==> config.mk <==
export PLATFORM = asap7
export DESIGN_NAME = nios_system_mem_stream_reader
export DESIGN_NICKNAME = d
export VERILOG_FILES = /design/src/rtl/nios_system_mem_pkg.sv /design/src/rtl/nios_system_mem_stream_fifo.sv /design/src/rtl/nios_system_mem_stream_reader.sv
export SDC_FILE = /design/constraint.sdc
export NUM_CORES = 1
export LEC_CHECK = 0
export BUFFER_PORTS_ARGS = -buffer_cell BUFx2_ASAP7_75t_R
export CORE_MARGIN = 0.75
export CORE_UTILIZATION = 40
export CORNER = BC
export CTS_CLUSTER_SIZE = 24
export DETAILED_ROUTE_END_ITERATION = 8
export PLACE_DENSITY_LB_ADDON = 0.08
export SKIP_CTS_REPAIR_TIMING = 1
export SYNTH_ARGS = -nofsm -noshare
export SYNTH_HDL_FRONTEND = slang
export SYNTH_SLANG_ARGS = --single-unit
==> constraint.sdc <==
# times in ps, capacitances in fF
create_clock -name clk -period 270 [get_ports clk]
set_clock_uncertainty 10 [all_clocks]
set_input_delay 67.5 -clock clk [delete_from_list [all_inputs] [get_ports clk]]
set_output_delay 67.5 -clock clk [all_outputs]
set_load 0.5 [all_outputs]
==> src/rtl/nios_system_mem_pkg.sv <==
`default_nettype none
// ============================================================================
//  Module      : nios_system_mem_pkg
//  Description : Shared constants and types for the on-chip RAM stream reader.
//                Holds the RAM geometry, the reader's state encoding and the
//                stream beat carried through the output buffer.
//  Revision    : 1.0 - initial release
// ============================================================================
package nios_system_mem_pkg;

    localparam int ADDR_W    = 13;    // RAM word-address width
    localparam int DATA_W    = 32;    // RAM / stream data width
    localparam int MEM_DEPTH = 5120;  // RAM words, address wrap point

    typedef enum logic [1:0] {
        IDLE  = 2'd0,
        ISSUE = 2'd1,
        DRAIN = 2'd2
    } state_t;

    typedef struct packed {
        logic [DATA_W-1:0] data;
        logic              sop;
        logic              eop;
    } beat_t;

endpackage
`default_nettype wire

==> src/rtl/nios_system_mem_stream_fifo.sv <==
`default_nettype none
// ============================================================================
//  Module      : nios_system_mem_stream_fifo
//  Description : Synchronous FIFO of stream beats. The head entry is read
//                straight out of the storage flops, so the output is fully
//                registered. The occupancy count feeds the reader's credit
//                check.
//  Ports       : clk, reset        - clock, synchronous active-high reset
//                push, push_beat   - write strobe and beat
//                pop               - consume head (ignored when empty)
//                head, valid       - head beat and non-empty flag
//                count             - current occupancy (0..DEPTH)
//  Revision    : 1.0 - initial release
// ============================================================================
module nios_system_mem_stream_fifo
    import nios_system_mem_pkg::*;
#(
    parameter int DEPTH = 4
) (
    input  logic                     clk,
    input  logic                     reset,
    input  logic                     push,
    input  beat_t                    push_beat,
    input  logic                     pop,
    output beat_t                    head,
    output logic                     valid,
    output logic [$clog2(DEPTH):0]   count
);

    localparam int AW = $clog2(DEPTH);

    beat_t          r_mem [DEPTH];
    logic [AW-1:0]  r_wr_ptr;
    logic [AW-1:0]  r_rd_ptr;
    logic [AW:0]    r_count;
    logic           w_do_pop;

    // Popping an empty FIFO is a no-op; the caller only pops on a handshake.
    assign w_do_pop = pop && (r_count != '0);

    // Storage has no reset: validity is tracked by the pointers and count.
    always_ff @(posedge clk) begin
        if (push) begin
            r_mem[r_wr_ptr] <= push_beat;
        end
    end

    always_ff @(posedge clk) begin
        if (reset) begin
            r_wr_ptr <= '0;
            r_rd_ptr <= '0;
            r_count  <= '0;
        end else begin
            if (push) begin
                r_wr_ptr <= r_wr_ptr + AW'(1);
            end
            if (w_do_pop) begin
                r_rd_ptr <= r_rd_ptr + AW'(1);
            end
            case ({push, w_do_pop})
                2'b10:   r_count <= r_count + (AW+1)'(1);
                2'b01:   r_count <= r_count - (AW+1)'(1);
                default: r_count <= r_count;
            endcase
        end
    end

    assign head  = r_mem[r_rd_ptr];
    assign valid = (r_count != '0);
    assign count = r_count;

endmodule
`default_nettype wire

==> src/rtl/nios_system_mem_stream_reader.sv <==
`default_nettype none
// ============================================================================
//  Module      : nios_system_mem_stream_reader
//  Description : Avalon-MM read master for the single-port on-chip RAM that
//                turns a (start address, word count) command into an
//                Avalon-ST packet with backpressure. Reads are only issued
//                while the output FIFO has room for every word already in
//                flight, so the sink may stall at any time.
//  Ports       : clk, reset                 - clock, sync active-high reset
//                cmd_valid/ready/addr/len   - command handshake
//                mem_*                      - RAM address/control/readdata
//                st_valid/ready/data/sop/eop- stream source
//                busy, done, err            - status
//  Revision    : 1.0 - initial release
// ============================================================================
module nios_system_mem_stream_reader #(
    parameter int ADDR_W     = nios_system_mem_pkg::ADDR_W,
    parameter int DATA_W     = nios_system_mem_pkg::DATA_W,
    parameter int MEM_DEPTH  = nios_system_mem_pkg::MEM_DEPTH,
    parameter int FIFO_DEPTH = 4
) (
    input  logic                clk,
    input  logic                reset,
    input  logic                cmd_valid,
    output logic                cmd_ready,
    input  logic [ADDR_W-1:0]   cmd_addr,
    input  logic [ADDR_W:0]     cmd_len,
    output logic [ADDR_W-1:0]   mem_address,
    output logic                mem_chipselect,
    output logic                mem_write,
    output logic [DATA_W/8-1:0] mem_byteenable,
    output logic                mem_clken,
    input  logic [DATA_W-1:0]   mem_readdata,
    output logic                st_valid,
    input  logic                st_ready,
    output logic [DATA_W-1:0]   st_data,
    output logic                st_sop,
    output logic                st_eop,
    output logic                busy,
    output logic                done,
    output logic                err
);

    import nios_system_mem_pkg::*;

    localparam int                CW           = $clog2(FIFO_DEPTH) + 1;
    localparam logic [CW:0]       c_fifo_depth = (CW+1)'(FIFO_DEPTH);
    localparam logic [ADDR_W:0]   c_len_max    = (ADDR_W+1)'(MEM_DEPTH);
    localparam logic [ADDR_W-1:0] c_addr_last  = ADDR_W'(MEM_DEPTH - 1);
    localparam logic [ADDR_W:0]   c_len_one    = (ADDR_W+1)'(1);

    state_t             r_state;
    state_t             w_state_nxt;

    logic [ADDR_W-1:0]  r_addr;
    logic [ADDR_W:0]    r_remaining;     // reads still to issue
    logic               r_first;         // next issue carries sop
    logic               r_inflight;      // a read was issued last cycle
    logic               r_inflight_sop;
    logic               r_inflight_eop;
    logic               r_err;

    logic               w_cmd_fire;
    logic               w_cmd_bad;
    logic               w_issue;
    logic               w_final_pop;
    logic               w_has_credit;
    logic               w_pop;
    logic [CW:0]        w_used;

    beat_t              w_push_beat;
    beat_t              w_head;
    logic               w_fifo_valid;
    logic [CW-1:0]      w_fifo_count;

    // ------------------------------------------------------------------
    // Credit: buffered words plus the read whose data arrives next cycle
    // must leave at least one free FIFO slot before another read goes out.
    // ------------------------------------------------------------------
    assign w_used       = {1'b0, w_fifo_count} + {{CW{1'b0}}, r_inflight};
    assign w_has_credit = (w_used < c_fifo_depth);

    assign w_pop        = st_valid && st_ready;

    // ------------------------------------------------------------------
    // State register
    // ------------------------------------------------------------------
    always_ff @(posedge clk) begin
        if (reset) begin
            r_state <= IDLE;
        end else begin
            r_state <= w_state_nxt;
        end
    end

    // ------------------------------------------------------------------
    // Next-state and control decode
    // ------------------------------------------------------------------
    always_comb begin
        w_state_nxt = r_state;
        w_cmd_fire  = 1'b0;
        w_cmd_bad   = (cmd_len == '0) || (cmd_len > c_len_max);
        w_issue     = 1'b0;
        w_final_pop = 1'b0;
        case (r_state)
            IDLE: begin
                w_cmd_fire = cmd_valid;
                if (cmd_valid && !w_cmd_bad) begin
                    w_state_nxt = ISSUE;
                end
            end
            ISSUE: begin
                w_issue = w_has_credit;
                if (w_has_credit && (r_remaining == c_len_one)) begin
                    w_state_nxt = DRAIN;
                end
            end
            DRAIN: begin
                // The eop beat is the last buffered word, so accepting it
                // implies the FIFO empties and nothing is in flight.
                w_final_pop = w_pop && w_head.eop;
                if (w_final_pop) begin
                    w_state_nxt = IDLE;
                end
            end
            default: w_state_nxt = IDLE;
        endcase
    end

    // ------------------------------------------------------------------
    // Address / length / in-flight tracking
    // ------------------------------------------------------------------
    always_ff @(posedge clk) begin
        if (reset) begin
            r_addr         <= '0;
            r_remaining    <= '0;
            r_first        <= 1'b0;
            r_inflight     <= 1'b0;
            r_inflight_sop <= 1'b0;
            r_inflight_eop <= 1'b0;
            r_err          <= 1'b0;
        end else begin
            r_err      <= w_cmd_fire && w_cmd_bad;
            r_inflight <= w_issue;
            if (w_cmd_fire && !w_cmd_bad) begin
                r_addr      <= cmd_addr;
                r_remaining <= cmd_len;
                r_first     <= 1'b1;
            end else if (w_issue) begin
                r_addr         <= (r_addr == c_addr_last) ? '0 : r_addr + ADDR_W'(1);
                r_remaining    <= r_remaining - c_len_one;
                r_first        <= 1'b0;
                r_inflight_sop <= r_first;
                r_inflight_eop <= (r_remaining == c_len_one);
            end
        end
    end

    // ------------------------------------------------------------------
    // Output buffer: RAM q is valid the cycle after the issue.
    // ------------------------------------------------------------------
    assign w_push_beat.data = mem_readdata;
    assign w_push_beat.sop  = r_inflight_sop;
    assign w_push_beat.eop  = r_inflight_eop;

    nios_system_mem_stream_fifo #(
        .DEPTH (FIFO_DEPTH)
    ) u_fifo (
        .clk       (clk),
        .reset     (reset),
        .push      (r_inflight),
        .push_beat (w_push_beat),
        .pop       (w_pop),
        .head      (w_head),
        .valid     (w_fifo_valid),
        .count     (w_fifo_count)
    );

    // ------------------------------------------------------------------
    // Outputs. Handshake and status outputs are forced low while reset is
    // held, since the synchronous reset has not yet taken effect in the
    // first cycle it is asserted.
    // ------------------------------------------------------------------
    assign cmd_ready      = (r_state == IDLE) && !reset;
    assign busy           = (r_state != IDLE) && !reset;
    assign err            = r_err && !reset;
    assign done           = w_final_pop;

    assign mem_address    = r_addr;
    assign mem_chipselect = w_issue && !reset;
    assign mem_write      = 1'b0;
    assign mem_byteenable = '1;
    assign mem_clken      = 1'b1;

    assign st_valid       = w_fifo_valid && !reset;
    assign st_data        = w_head.data;
    assign st_sop         = w_head.sop;
    assign st_eop         = w_head.eop;

endmodule
`default_nettype wire

==> results of run 1 <==
-- final cells by class --
class	instances	area, µm²
fill	1684	167
multi-input combinational	644	62.0
sequential	179	52.2
timing repair buffer	161	14.0
clock buffer	26	4.91
inverter	108	4.72
tap	130	3.79
clock inverter	6	0.496
tie	6	0.262
-- registers in the layout, summed over array words and instances (netlist names), named ones only --
register and cells:
mem_address 13, r_err 1, r_first 1, r_inflight 1, r_inflight_eop 1, r_inflight_sop 1, r_remaining 14, r_state 2
u_fifo.count 3, u_fifo.r_mem 136, u_fifo.r_rd_ptr 2, u_fifo.r_wr_ptr 2
-- metrics by stage --
step                      area (µm²)   util
after floorplan                  126      -
after global placement           135  0.436
after detailed placement         135  0.436
after CTS                        140  0.453
after global routing             142  0.460
final                            142  0.460
-- kinds of logic after synthesis --
logic type / Yosys count / share of synthesized area
AOI/OAI and AO/OA: 317 / 0.254
xor gates and xnor gates: 8 / 0.0102
buffers and inverters: 191 / 0.0888
DFF: 179 / 0.416
other: 2 / 0.000698
and+or+nand+nor: 319 / 0.230
-- power breakdown --
group          internal (mW)  total, mW  switching (mW)
clock                  0.513      0.891           0.378
sequential              1.19       1.28          0.0864
combinational          0.344      0.569           0.225
-- cell usage in the layout (no fill, tap or decap), types with 2 or more instances in the layout --
| cell type | instances |
|---|---|
| AO21x1 | 200 |
| DFFHQNx1 | 178 |
| NOR2x1 | 168 |
| BUFx2 | 118 |
| INVx1 | 108 |
| NAND2x1 | 48 |
| OA211x2 | 40 |
| AND3x1 | 36 |
| OA21x2 | 30 |
| BUFx3 | 24 |
| BUFx10 | 17 |
| OR3x1 | 16 |
| AOI21x1 | 15 |
| BUFx6f | 13 |
| AO221x1 | 11 |
| AND4x1 | 10 |
| AND2x2 | 10 |
| OR4x1 | 9 |
| BUFx4f | 7 |
| XNOR2x2 | 6 |
| OR2x2 | 5 |
| OAI21x1 | 5 |
| TIEHIx1 | 5 |
| AND3x2 | 4 |
| NOR3x1 | 4 |
| AO22x1 | 4 |
| INVx3 | 4 |
| OA31x2 | 3 |
| AOI211x1 | 3 |
| AND5x1 | 3 |
| BUFx12 | 3 |
| BUFx12f | 3 |
| NAND3x1 | 2 |
| XOR2x2 | 2 |
| OR5x1 | 2 |
| INVx5 | 2 |
-- metal layers --
metal / track usage / wire [µm] / up-vias / share of wire
M2: 0.187 / 1090 / 4543 / 0.45
M7: 0 / 0 / - / 0
M5: 0.0193 / 58 / 0 / 0.024
M6: 0 / 0 / 0 / 0
M4: 0.0263 / 147 / 70 / 0.061
M3: 0.155 / 1130 / 289 / 0.47
M1: - / - / 3575 / -
-- worst max-delay path: stages, from the launching register on --
cell and delay, ps:
DFFHQNx3 49, BUFx6f 18, BUFx6f 13, NAND2x1 6
OA211x2 22, OA211x2 21, AND3x1 20, BUFx3 13
-- final timing paths --
| check | from | endpoint | depth (start not counted) |
|---|---|---|---|
| worst max-delay path | flip-flop | done | 7 |
| worst min-delay path | cmd_len[7] | r_remaining[7]$_SDFFE_PP0P_ | 3 |
| worst max register to register | u_fifo.count[1]$_SDFFE_PP0P_ | mem_address[7]$_SDFFE_PP0P_ | 6 |
| worst min register to register | r_remaining[0]$_SDFFE_PP0P_ | r_remaining[0]$_SDFFE_PP0P_ | 1 |
==> out/results.tsv, run 1 <==
stage	metric	value	unit
yosys	syn_area	125	µm²
floorplanning	start_util	0.405	
timing	tightest_slew	77.1	ps
timing	final-setup-viol-count	36	
placed_design	portBuffers	115	
timing	hold_violations	0	
clocking	cts-root-buf	BUFx4	
detailed_routing	postRouteAntennaNets	0	
setup_path	crit_path_end_kind	primary output	
yosys	seq_area_frac_synth	0.416	
yosys	synth_async_sr_flop_share	0	
power	max-vdd-ir-drop	0.00527	V
cells_and_area	num-nets-final	1180	
timing	layout_min_cycle_time	305	ps
yosys	ys_types	38	
yosys	synthCells	1016	
outcome	status	complete, but fails checks	
cells_and_area	layoutNonFillerInstCount	1260	
setup_path	crit_required	193	ps
placed_design	gp_congestion	0.532	
grt	grt_pass1_wl	3760	µm
detailed_routing	wl_per_cell	1.92	µm
power	powerDensity	19200	mW/mm²
setup_path	cp-start-kind	flip-flop	
yosys	synth-seq-cells	179	
clocking	cts_tree	done	
yosys	yosys-top-cells-area	DFFHQNx1 (42%), AO21x1 (14%), NOR2x1 (12%)	
floorplanning	boundaryPins	122	
detailed_routing	drtPass1Iterations	4	
outcome	violations	setup timing	
clocking	clk_pin_slew	12	ps
detailed_routing	drt_iter0_drc	222	
power	power	2.74	mW
hold_path	worstHoldPathType	in -> reg	
timing	timing.fmax	3280	MHz
cells_and_area	drive_above_1_share	0.264	
detailed_routing	vias_per_cell	6.73	
grt	grt_pass1_vias	7930	
timing	whs	9.95	ps
detailed_routing	drcViolationCount	0	
setup_path	worst-path-max-fanout	5	
grt	grt_overflow	0	
placed_design	post-place-cells	1216	
clocking	htree_levels	4	
setup_path	critPathKind	reg -> out	
timing	rsz0062_at_grt	true	
flow_run	cap_violations	0	
clocking	cts_made_buffers	17	
timing	maxSlewViolCount	0	
detailed_routing	totalWireLength	2420	µm
floorplanning	coreArea	310	µm²
yosys	ys_warn_count	1	
timing	relSlewSlack	0.759	
yosys	syn-mean-instance-area	0.123	µm²
timing	tns	-1053	ps
yosys	yosys-top-cells-count	AO21x1 (200), DFFHQNx1 (179), NOR2x1 (168)	
yosys	synth.most_common_cell	AO21x1	
cells_and_area	area_growth	13.6	%
floorplanning	dieArea	369	µm²
cells_and_area	antenna_cells	0	
placed_design	post-place-ws	16.2	ps
clocking	cts.sinks	179	
yosys	yosysTopAreaCellShare	0.416	
placed_design	dpl.hpwl	1620	µm
yosys	synth_ff_type	DFFHQNx1	
clocking	clock_latency	64	ps
floorplanning	rows	65	
setup_path	arrival	227	ps
detailed_routing	vias	8477	
yosys	yosysTopAreaCell	DFFHQNx1	
floorplanning	die_height	19.2	µm
grt	track_usage	0.0794	
setup_path	r2r_slack	36	ps
power	power_leakage	94.7	nW
floorplanning	die-width	19.2	µm
clocking	clock_path_buffers	2	
timing	min_period_over_period	1.13	
timing	fin_ws	-35.0	ps
grt	grt_max_degree	49	
(Power assumes the default switching activity.)
==> run 2, diff against run 1 <==
Settings changed: CELL_PAD_IN_SITES_DETAIL_PLACEMENT set to 1, CELL_PAD_IN_SITES_GLOBAL_PLACEMENT set to 1.
==> out/results.tsv, run 2 (synthesis results as in run 1) <==
stage	metric	value	unit	change
setup_path	worstSetupEndpoint	st_data[23]		
setup_path	r2r_slack	27	ps	-10 ps
setup_path	crit_required	193	ps	about the same
setup_path	cp-start-kind	flip-flop		
timing	layout_min_cycle_time	302	ps	-2.66 ps
clocking	cts.sinks	179		unchanged
cells_and_area	antenna_cells	0		unchanged
cells_and_area	area_growth	15.2	%	
cells_and_area	largest_register_ffs	136		unchanged
timing	tightest_slew	75.5	ps	-1.55 ps
cells_and_area	final_area	145	µm²	+1.5%
detailed_routing	vias	8570		+1.1%
grt	use_m4	0.0239		-0.00235
cells_and_area	num-nets-final	1186		+0.51%
timing	min_period_over_period	1.12		-0.00985
timing	maxSlewViolCount	0		unchanged
placed_design	portBuffers	115		unchanged
grt	grt_most_used_layer	M2		
cells_and_area	final_core_util	0.466		+0.00668
detailed_routing	drtPass1Iterations	4		unchanged
timing	whs	9.04	ps	-0.909 ps
detailed_routing	postRouteAntennaNets	0		unchanged
detailed_routing	vias_per_cell	6.77		+0.62%
floorplanning	boundaryPins	122		unchanged
setup_path	r2r_cells	9		+3
detailed_routing	wl_per_cell	1.98	µm	+3.3%
flow_run	cap_violations	0		unchanged
cells_and_area	final_cell_mix	AO21x1 (200), DFFHQNx1 (175), NOR2x1 (168)		
floorplanning	die_height	19.2	µm	unchanged
timing	timing.fmax	3310	MHz	+0.88%
timing	rsz0062_at_grt	true		
setup_path	arrival	225	ps	-3 ps
grt	grt_overflow	0		unchanged
clocking	clock_latency	63	ps	about the same
cells_and_area	drive_above_1_share	0.274		+0.0101
cells_and_area	fillers	2046		+21%
cells_and_area	final_common_cell	AO21x1		
setup_path	worstReg2RegEnd	r_remaining[11]$_SDFFE_PP0P_		
floorplanning	die-width	19.2	µm	unchanged
setup_path	worst-path-max-fanout	28		+23
floorplanning	dieArea	369	µm²	unchanged
placed_design	dpl.hpwl	1670	µm	+3.1%
placed_design	placed_area	135	µm²	-0.11%
detailed_routing	totalWireLength	2510	µm	+3.8%
power	powerDensity	19900	mW/mm²	+3.5%
floorplanning	rows	65		unchanged
hold_path	worstHoldPathType	in -> reg		
grt	use_m2	0.190		+0.00331
clocking	cts_made_buffers	17		unchanged
timing	fin_ws	-32.3	ps	+2.66 ps
clocking	clock_path_buffers	2		unchanged
power	power	2.88	mW	+5.0%
clocking	cts_tree	done		
grt	grt_pass1_vias	8238		+3.9%
detailed_routing	drt_iter0_drc	178		-20%
grt	grt_max_degree	45		-8.2%
floorplanning	start_util	0.405		unchanged
power	power_leakage	97.5	nW	+2.9%
cells_and_area	max_flop_register	u_fifo.r_mem		
clocking	cts-root-buf	BUFx4		
outcome	status	complete, but fails checks		
timing	relSlewSlack	0.764		+0.00484
setup_path	critPathKind	reg -> out		
power	max-vdd-ir-drop	0.00501	V	-5.1%
clocking	clk_pin_slew	13	ps	about the same
detailed_routing	drcViolationCount	0		unchanged
setup_path	r2r-start	u_fifo.count[0]$_SDFFE_PP0P_		
outcome	violations	setup timing		
timing	hold_violations	0		unchanged
grt	grt_pass1_wl	3940	µm	+4.6%
clocking	htree_levels	4		unchanged
timing	final-setup-viol-count	36		unchanged
floorplanning	coreArea	310	µm²	unchanged
grt	track_usage	0.0827		+0.00330
placed_design	gp_congestion	0.526		-1.0%
grt	m3_usage	0.165		+0.0101
setup_path	crit_path_end_kind	primary output		
[run 2: area by class of cell]
type / count / area, µm² / area share
Clock inverter: 2 / 0.146 / 0.00101
Sequential cell: 179 / 52.3 / 0.362
Tie cell: 6 / 0.262 / 0.00182
Inverter: 108 / 4.74 / 0.0328
Timing Repair Buffer: 167 / 14.9 / 0.103
Tap cell: 130 / 3.79 / 0.0262
Clock buffer: 30 / 6.15 / 0.0426
Multi-Input combinational cell: 644 / 62.2 / 0.431
[run 2: worst min path at each step]
stage / cells after the start / start / endpoint
floorplan: 1 / r_remaining[0]$_SDFFE_PP0P_ / r_remaining[0]$_SDFFE_PP0P_
global placement: 1 / r_remaining[0]$_SDFFE_PP0P_ / r_remaining[0]$_SDFFE_PP0P_
detailed placement: 1 / r_remaining[0]$_SDFFE_PP0P_ / r_remaining[0]$_SDFFE_PP0P_
CTS: 3 / cmd_len[7] / r_remaining[7]$_SDFFE_PP0P_
global route: 3 / cmd_len[5] / r_remaining[5]$_SDFFE_PP0P_
finish: 3 / cmd_len[7] / r_remaining[7]$_SDFFE_PP0P_
[run 2: metal layers]
| layer | up-vias | wire length (µm) |
|---|---|---|
| M6 | 0 | 0 |
| M2 | 4606 | 1100 |
| M5 | 0 | 70 |
| M7 | - | 0 |
| M4 | 78 | 154 |
| M3 | 299 | 1190 |
| M1 | 3587 | - |
[run 2: metrics by stage]
| stage | setup TNS (ps) | cells | setup slack (ps) |
|---|---|---|---|
| after floorplan | 0 | 1020 | 22.1 |
| after global placement | 0 | 1213 | 15.2 |
| after detailed placement | 0 | 1213 | 12.9 |
| after CTS | -1499 | 1245 | -45.5 |
| after global routing | -1254 | 1266 | -40.8 |
| final | -948 | 1266 | -32.3 |
[run 2: worst max-delay path, cell delays in order, from the launching register on]
cell      delay, ps
DFFHQNx3         53
BUFx12f          18
BUFx12f          20
NAND2x1           7
OA211x2          26
AO21x1           16
BUFx2            13
[run 2: report_power, final]
group          total, mW  leakage [nW]  switching, mW  internal, mW
Sequential          1.28          29.4         0.0880          1.19
Combinational      0.585          62.2          0.225         0.360
Clock               1.01          5.93          0.379         0.632
==> run 3, diff against run 2 <==
Settings changed: SETUP_SLACK_MARGIN set to 40.0, SKIP_CTS_REPAIR_TIMING 1 to not set.
==> out/results.tsv, run 3 (synthesis results as in run 1) <==
stage	metric	value	unit	change
power	powerDensity	19600	mW/mm²	-1.6%
timing	maxSlewViolCount	0		unchanged
cells_and_area	max_flop_register	u_fifo.r_mem		
floorplanning	rows	65		unchanged
setup_path	worstReg2RegEnd	mem_address[6]$_SDFFE_PP0P_		
cells_and_area	final_area	147	µm²	+1.8%
timing	fin_ws	-33.0	ps	-0.678 ps
placed_design	dpl.hpwl	1680	µm	+0.25%
timing	relSlewSlack	0.641		-0.123
outcome	status	complete, but fails checks		
clocking	clk_pin_slew	14	ps	about the same
detailed_routing	drtPass1Iterations	4		unchanged
timing	hold_violations	0		unchanged
clocking	clock_path_buffers	2		unchanged
floorplanning	boundaryPins	122		unchanged
clocking	clock_latency	64	ps	about the same
floorplanning	die-width	19.2	µm	unchanged
clocking	cts_made_buffers	17		unchanged
grt	grt_pass1_vias	8487		+3.0%
grt	grt_pass1_wl	4120	µm	+4.6%
setup_path	crit_path_end_kind	primary output		
hold_path	hold_start	cmd_len[7]		
detailed_routing	postRouteAntennaNets	0		unchanged
floorplanning	coreArea	310	µm²	unchanged
detailed_routing	wl_per_cell	2.06	µm	+4.0%
floorplanning	die_height	19.2	µm	unchanged
clocking	cts.sinks	179		unchanged
timing	tns	-944	ps	+4.36 ps
cells_and_area	num-nets-final	1197		+0.93%
floorplanning	dieArea	369	µm²	unchanged
cells_and_area	area_growth	17.3	%	
placed_design	gp_congestion	0.530		+0.76%
setup_path	r2r-start	r_state[1]$_SDFFE_PP0P_		
cells_and_area	drive_above_1_share	0.290		+0.0166
outcome	violations	setup timing		
clocking	postCtsHoldBufs	0		
setup_path	arrival	225	ps	about the same
flow_run	cap_violations	0		unchanged
setup_path	r2r_cells	9		unchanged
grt	grt_max_degree	47		+4.4%
cells_and_area	final_common_cell	AO21x1		
timing	final-setup-viol-count	35		-2.8%
timing	tightest_slew	115	ps	+39.5 ps
hold_path	hold_depth	3		unchanged
hold_path	worstHoldPathType	in -> reg		
placed_design	post-place-cells	1211		-0.16%
power	power_leakage	102	nW	+5.0%
detailed_routing	totalWireLength	2640	µm	+4.9%
cells_and_area	largest_register_ffs	136		unchanged
timing	timing.fmax	3300	MHz	-0.22%
cells_and_area	layoutNonFillerInstCount	1277		+0.87%
timing	min_period_over_period	1.12		+0.00251
hold_path	worstHoldEndpoint	r_remaining[7]$_SDFFE_PP0P_		
cells_and_area	final_cell_mix	AO21x1 (200), DFFHQNx1 (171), NOR2x1 (167)		
setup_path	cp-start-kind	flip-flop		
setup_path	crit_required	193	ps	about the same
grt	track_usage	0.0867		+0.00401
detailed_routing	vias_per_cell	6.92		+2.2%
floorplanning	start_util	0.405		unchanged
detailed_routing	drt_iter0_drc	173		-2.8%
power	power	2.88	mW	+0.17%
grt	grt_overflow	0		unchanged
cells_and_area	antenna_cells	0		unchanged
detailed_routing	vias	8836		+3.1%
timing	layout_min_cycle_time	303	ps	+0.679 ps
timing	rsz0062_at_grt	true		
clocking	cts_tree	done		
clocking	htree_levels	4		unchanged
detailed_routing	drcViolationCount	0		unchanged
setup_path	worst-path-max-fanout	5		-82%
placed_design	placed_area	135	µm²	+0.18%
setup_path	critPathKind	reg -> out		
power	max-vdd-ir-drop	0.00572	V	+14%
placed_design	portBuffers	115		unchanged
setup_path	r2r_slack	44	ps	+18 ps
clocking	cts-root-buf	BUFx4		
## run 3: cell count changes in the layout (fill, tap and decap cells not counted), sizes merged
cell     previous run  this run
CKINVDC             0         1
BUF               197       201
INV               110       116
## run 3: what timing repair did
item,CTS,global route
gates cloned,4,5
pin swaps,3,8
setup endpoints to repair,40,43
resized for setup,34,24
setup buffers,19,6
endpoints found under the hold margin,0,0
## run 3: power by group
group | internal [mW] | switching [mW] | leakage (nW) | total, mW
clock network | 0.596 | 0.417 | 5.96 | 1.01
registers | 1.19 | 0.0879 | 29.6 | 1.28
logic | 0.358 | 0.231 | 66.8 | 0.589
total | 2.15 | 0.735 | 102 | 2.88
## run 3: layer usage
metal	GRT usage	vias to the layer above	routed length, µm
M6	0	0	0
M2	0.202	4861	1160
M5	0.0189	0	57
M3	0.177	284	1280
M7	0	-	0
M4	0.0228	82	133
M1	-	3609	-
## run 3: stage by stage
step / util / hold slack, ps / setup slack [ps]
after floorplan: - / 30.7 / 37.9
after global placement: 0.436 / 33.0 / 15.8
after detailed placement: 0.436 / 34.4 / 14.9
after CTS: 0.468 / 6.43 / -33.1
after global routing: 0.475 / 6.07 / -39.2
final: 0.475 / 8.75 / -33.0
## run 3: how the worst max path moves through the flow
stage                startpoint                           to  slack [ps]  cells after the start
floorplan           cmd_len[13]  mem_address[8]$_SDFFE_PP0P_          38                      6
global placement    cmd_len[11]  mem_address[8]$_SDFFE_PP0P_          16                      7
detailed placement  cmd_len[11]  mem_address[6]$_SDFFE_PP0P_          15                      7
CTS                   flip-flop                   st_data[4]         -33                      6
global route          flip-flop                  st_data[22]         -39                      6
finish                flip-flop                         done         -33                      6
## run 3: worst max-delay path, stage by stage, from the launching register on
cell      delay [ps]
DFFHQNx3          56
BUFx6f            20
NAND2x1            8
OA211x2           23
OA211x2           22
AND3x1            20
BUFx3             13
## run 3: final cells by class
type | instances | area [µm²]
Fill cell | 2070 | 163
Clock buffer | 23 | 5.38
Clock inverter | 9 | 1.11
Tap cell | 130 | 3.79
Timing Repair Buffer | 178 | 17.0
Multi-Input combinational cell | 644 | 62.3
Tie cell | 6 | 0.262
Inverter | 108 | 4.84
Sequential cell | 179 | 52.3
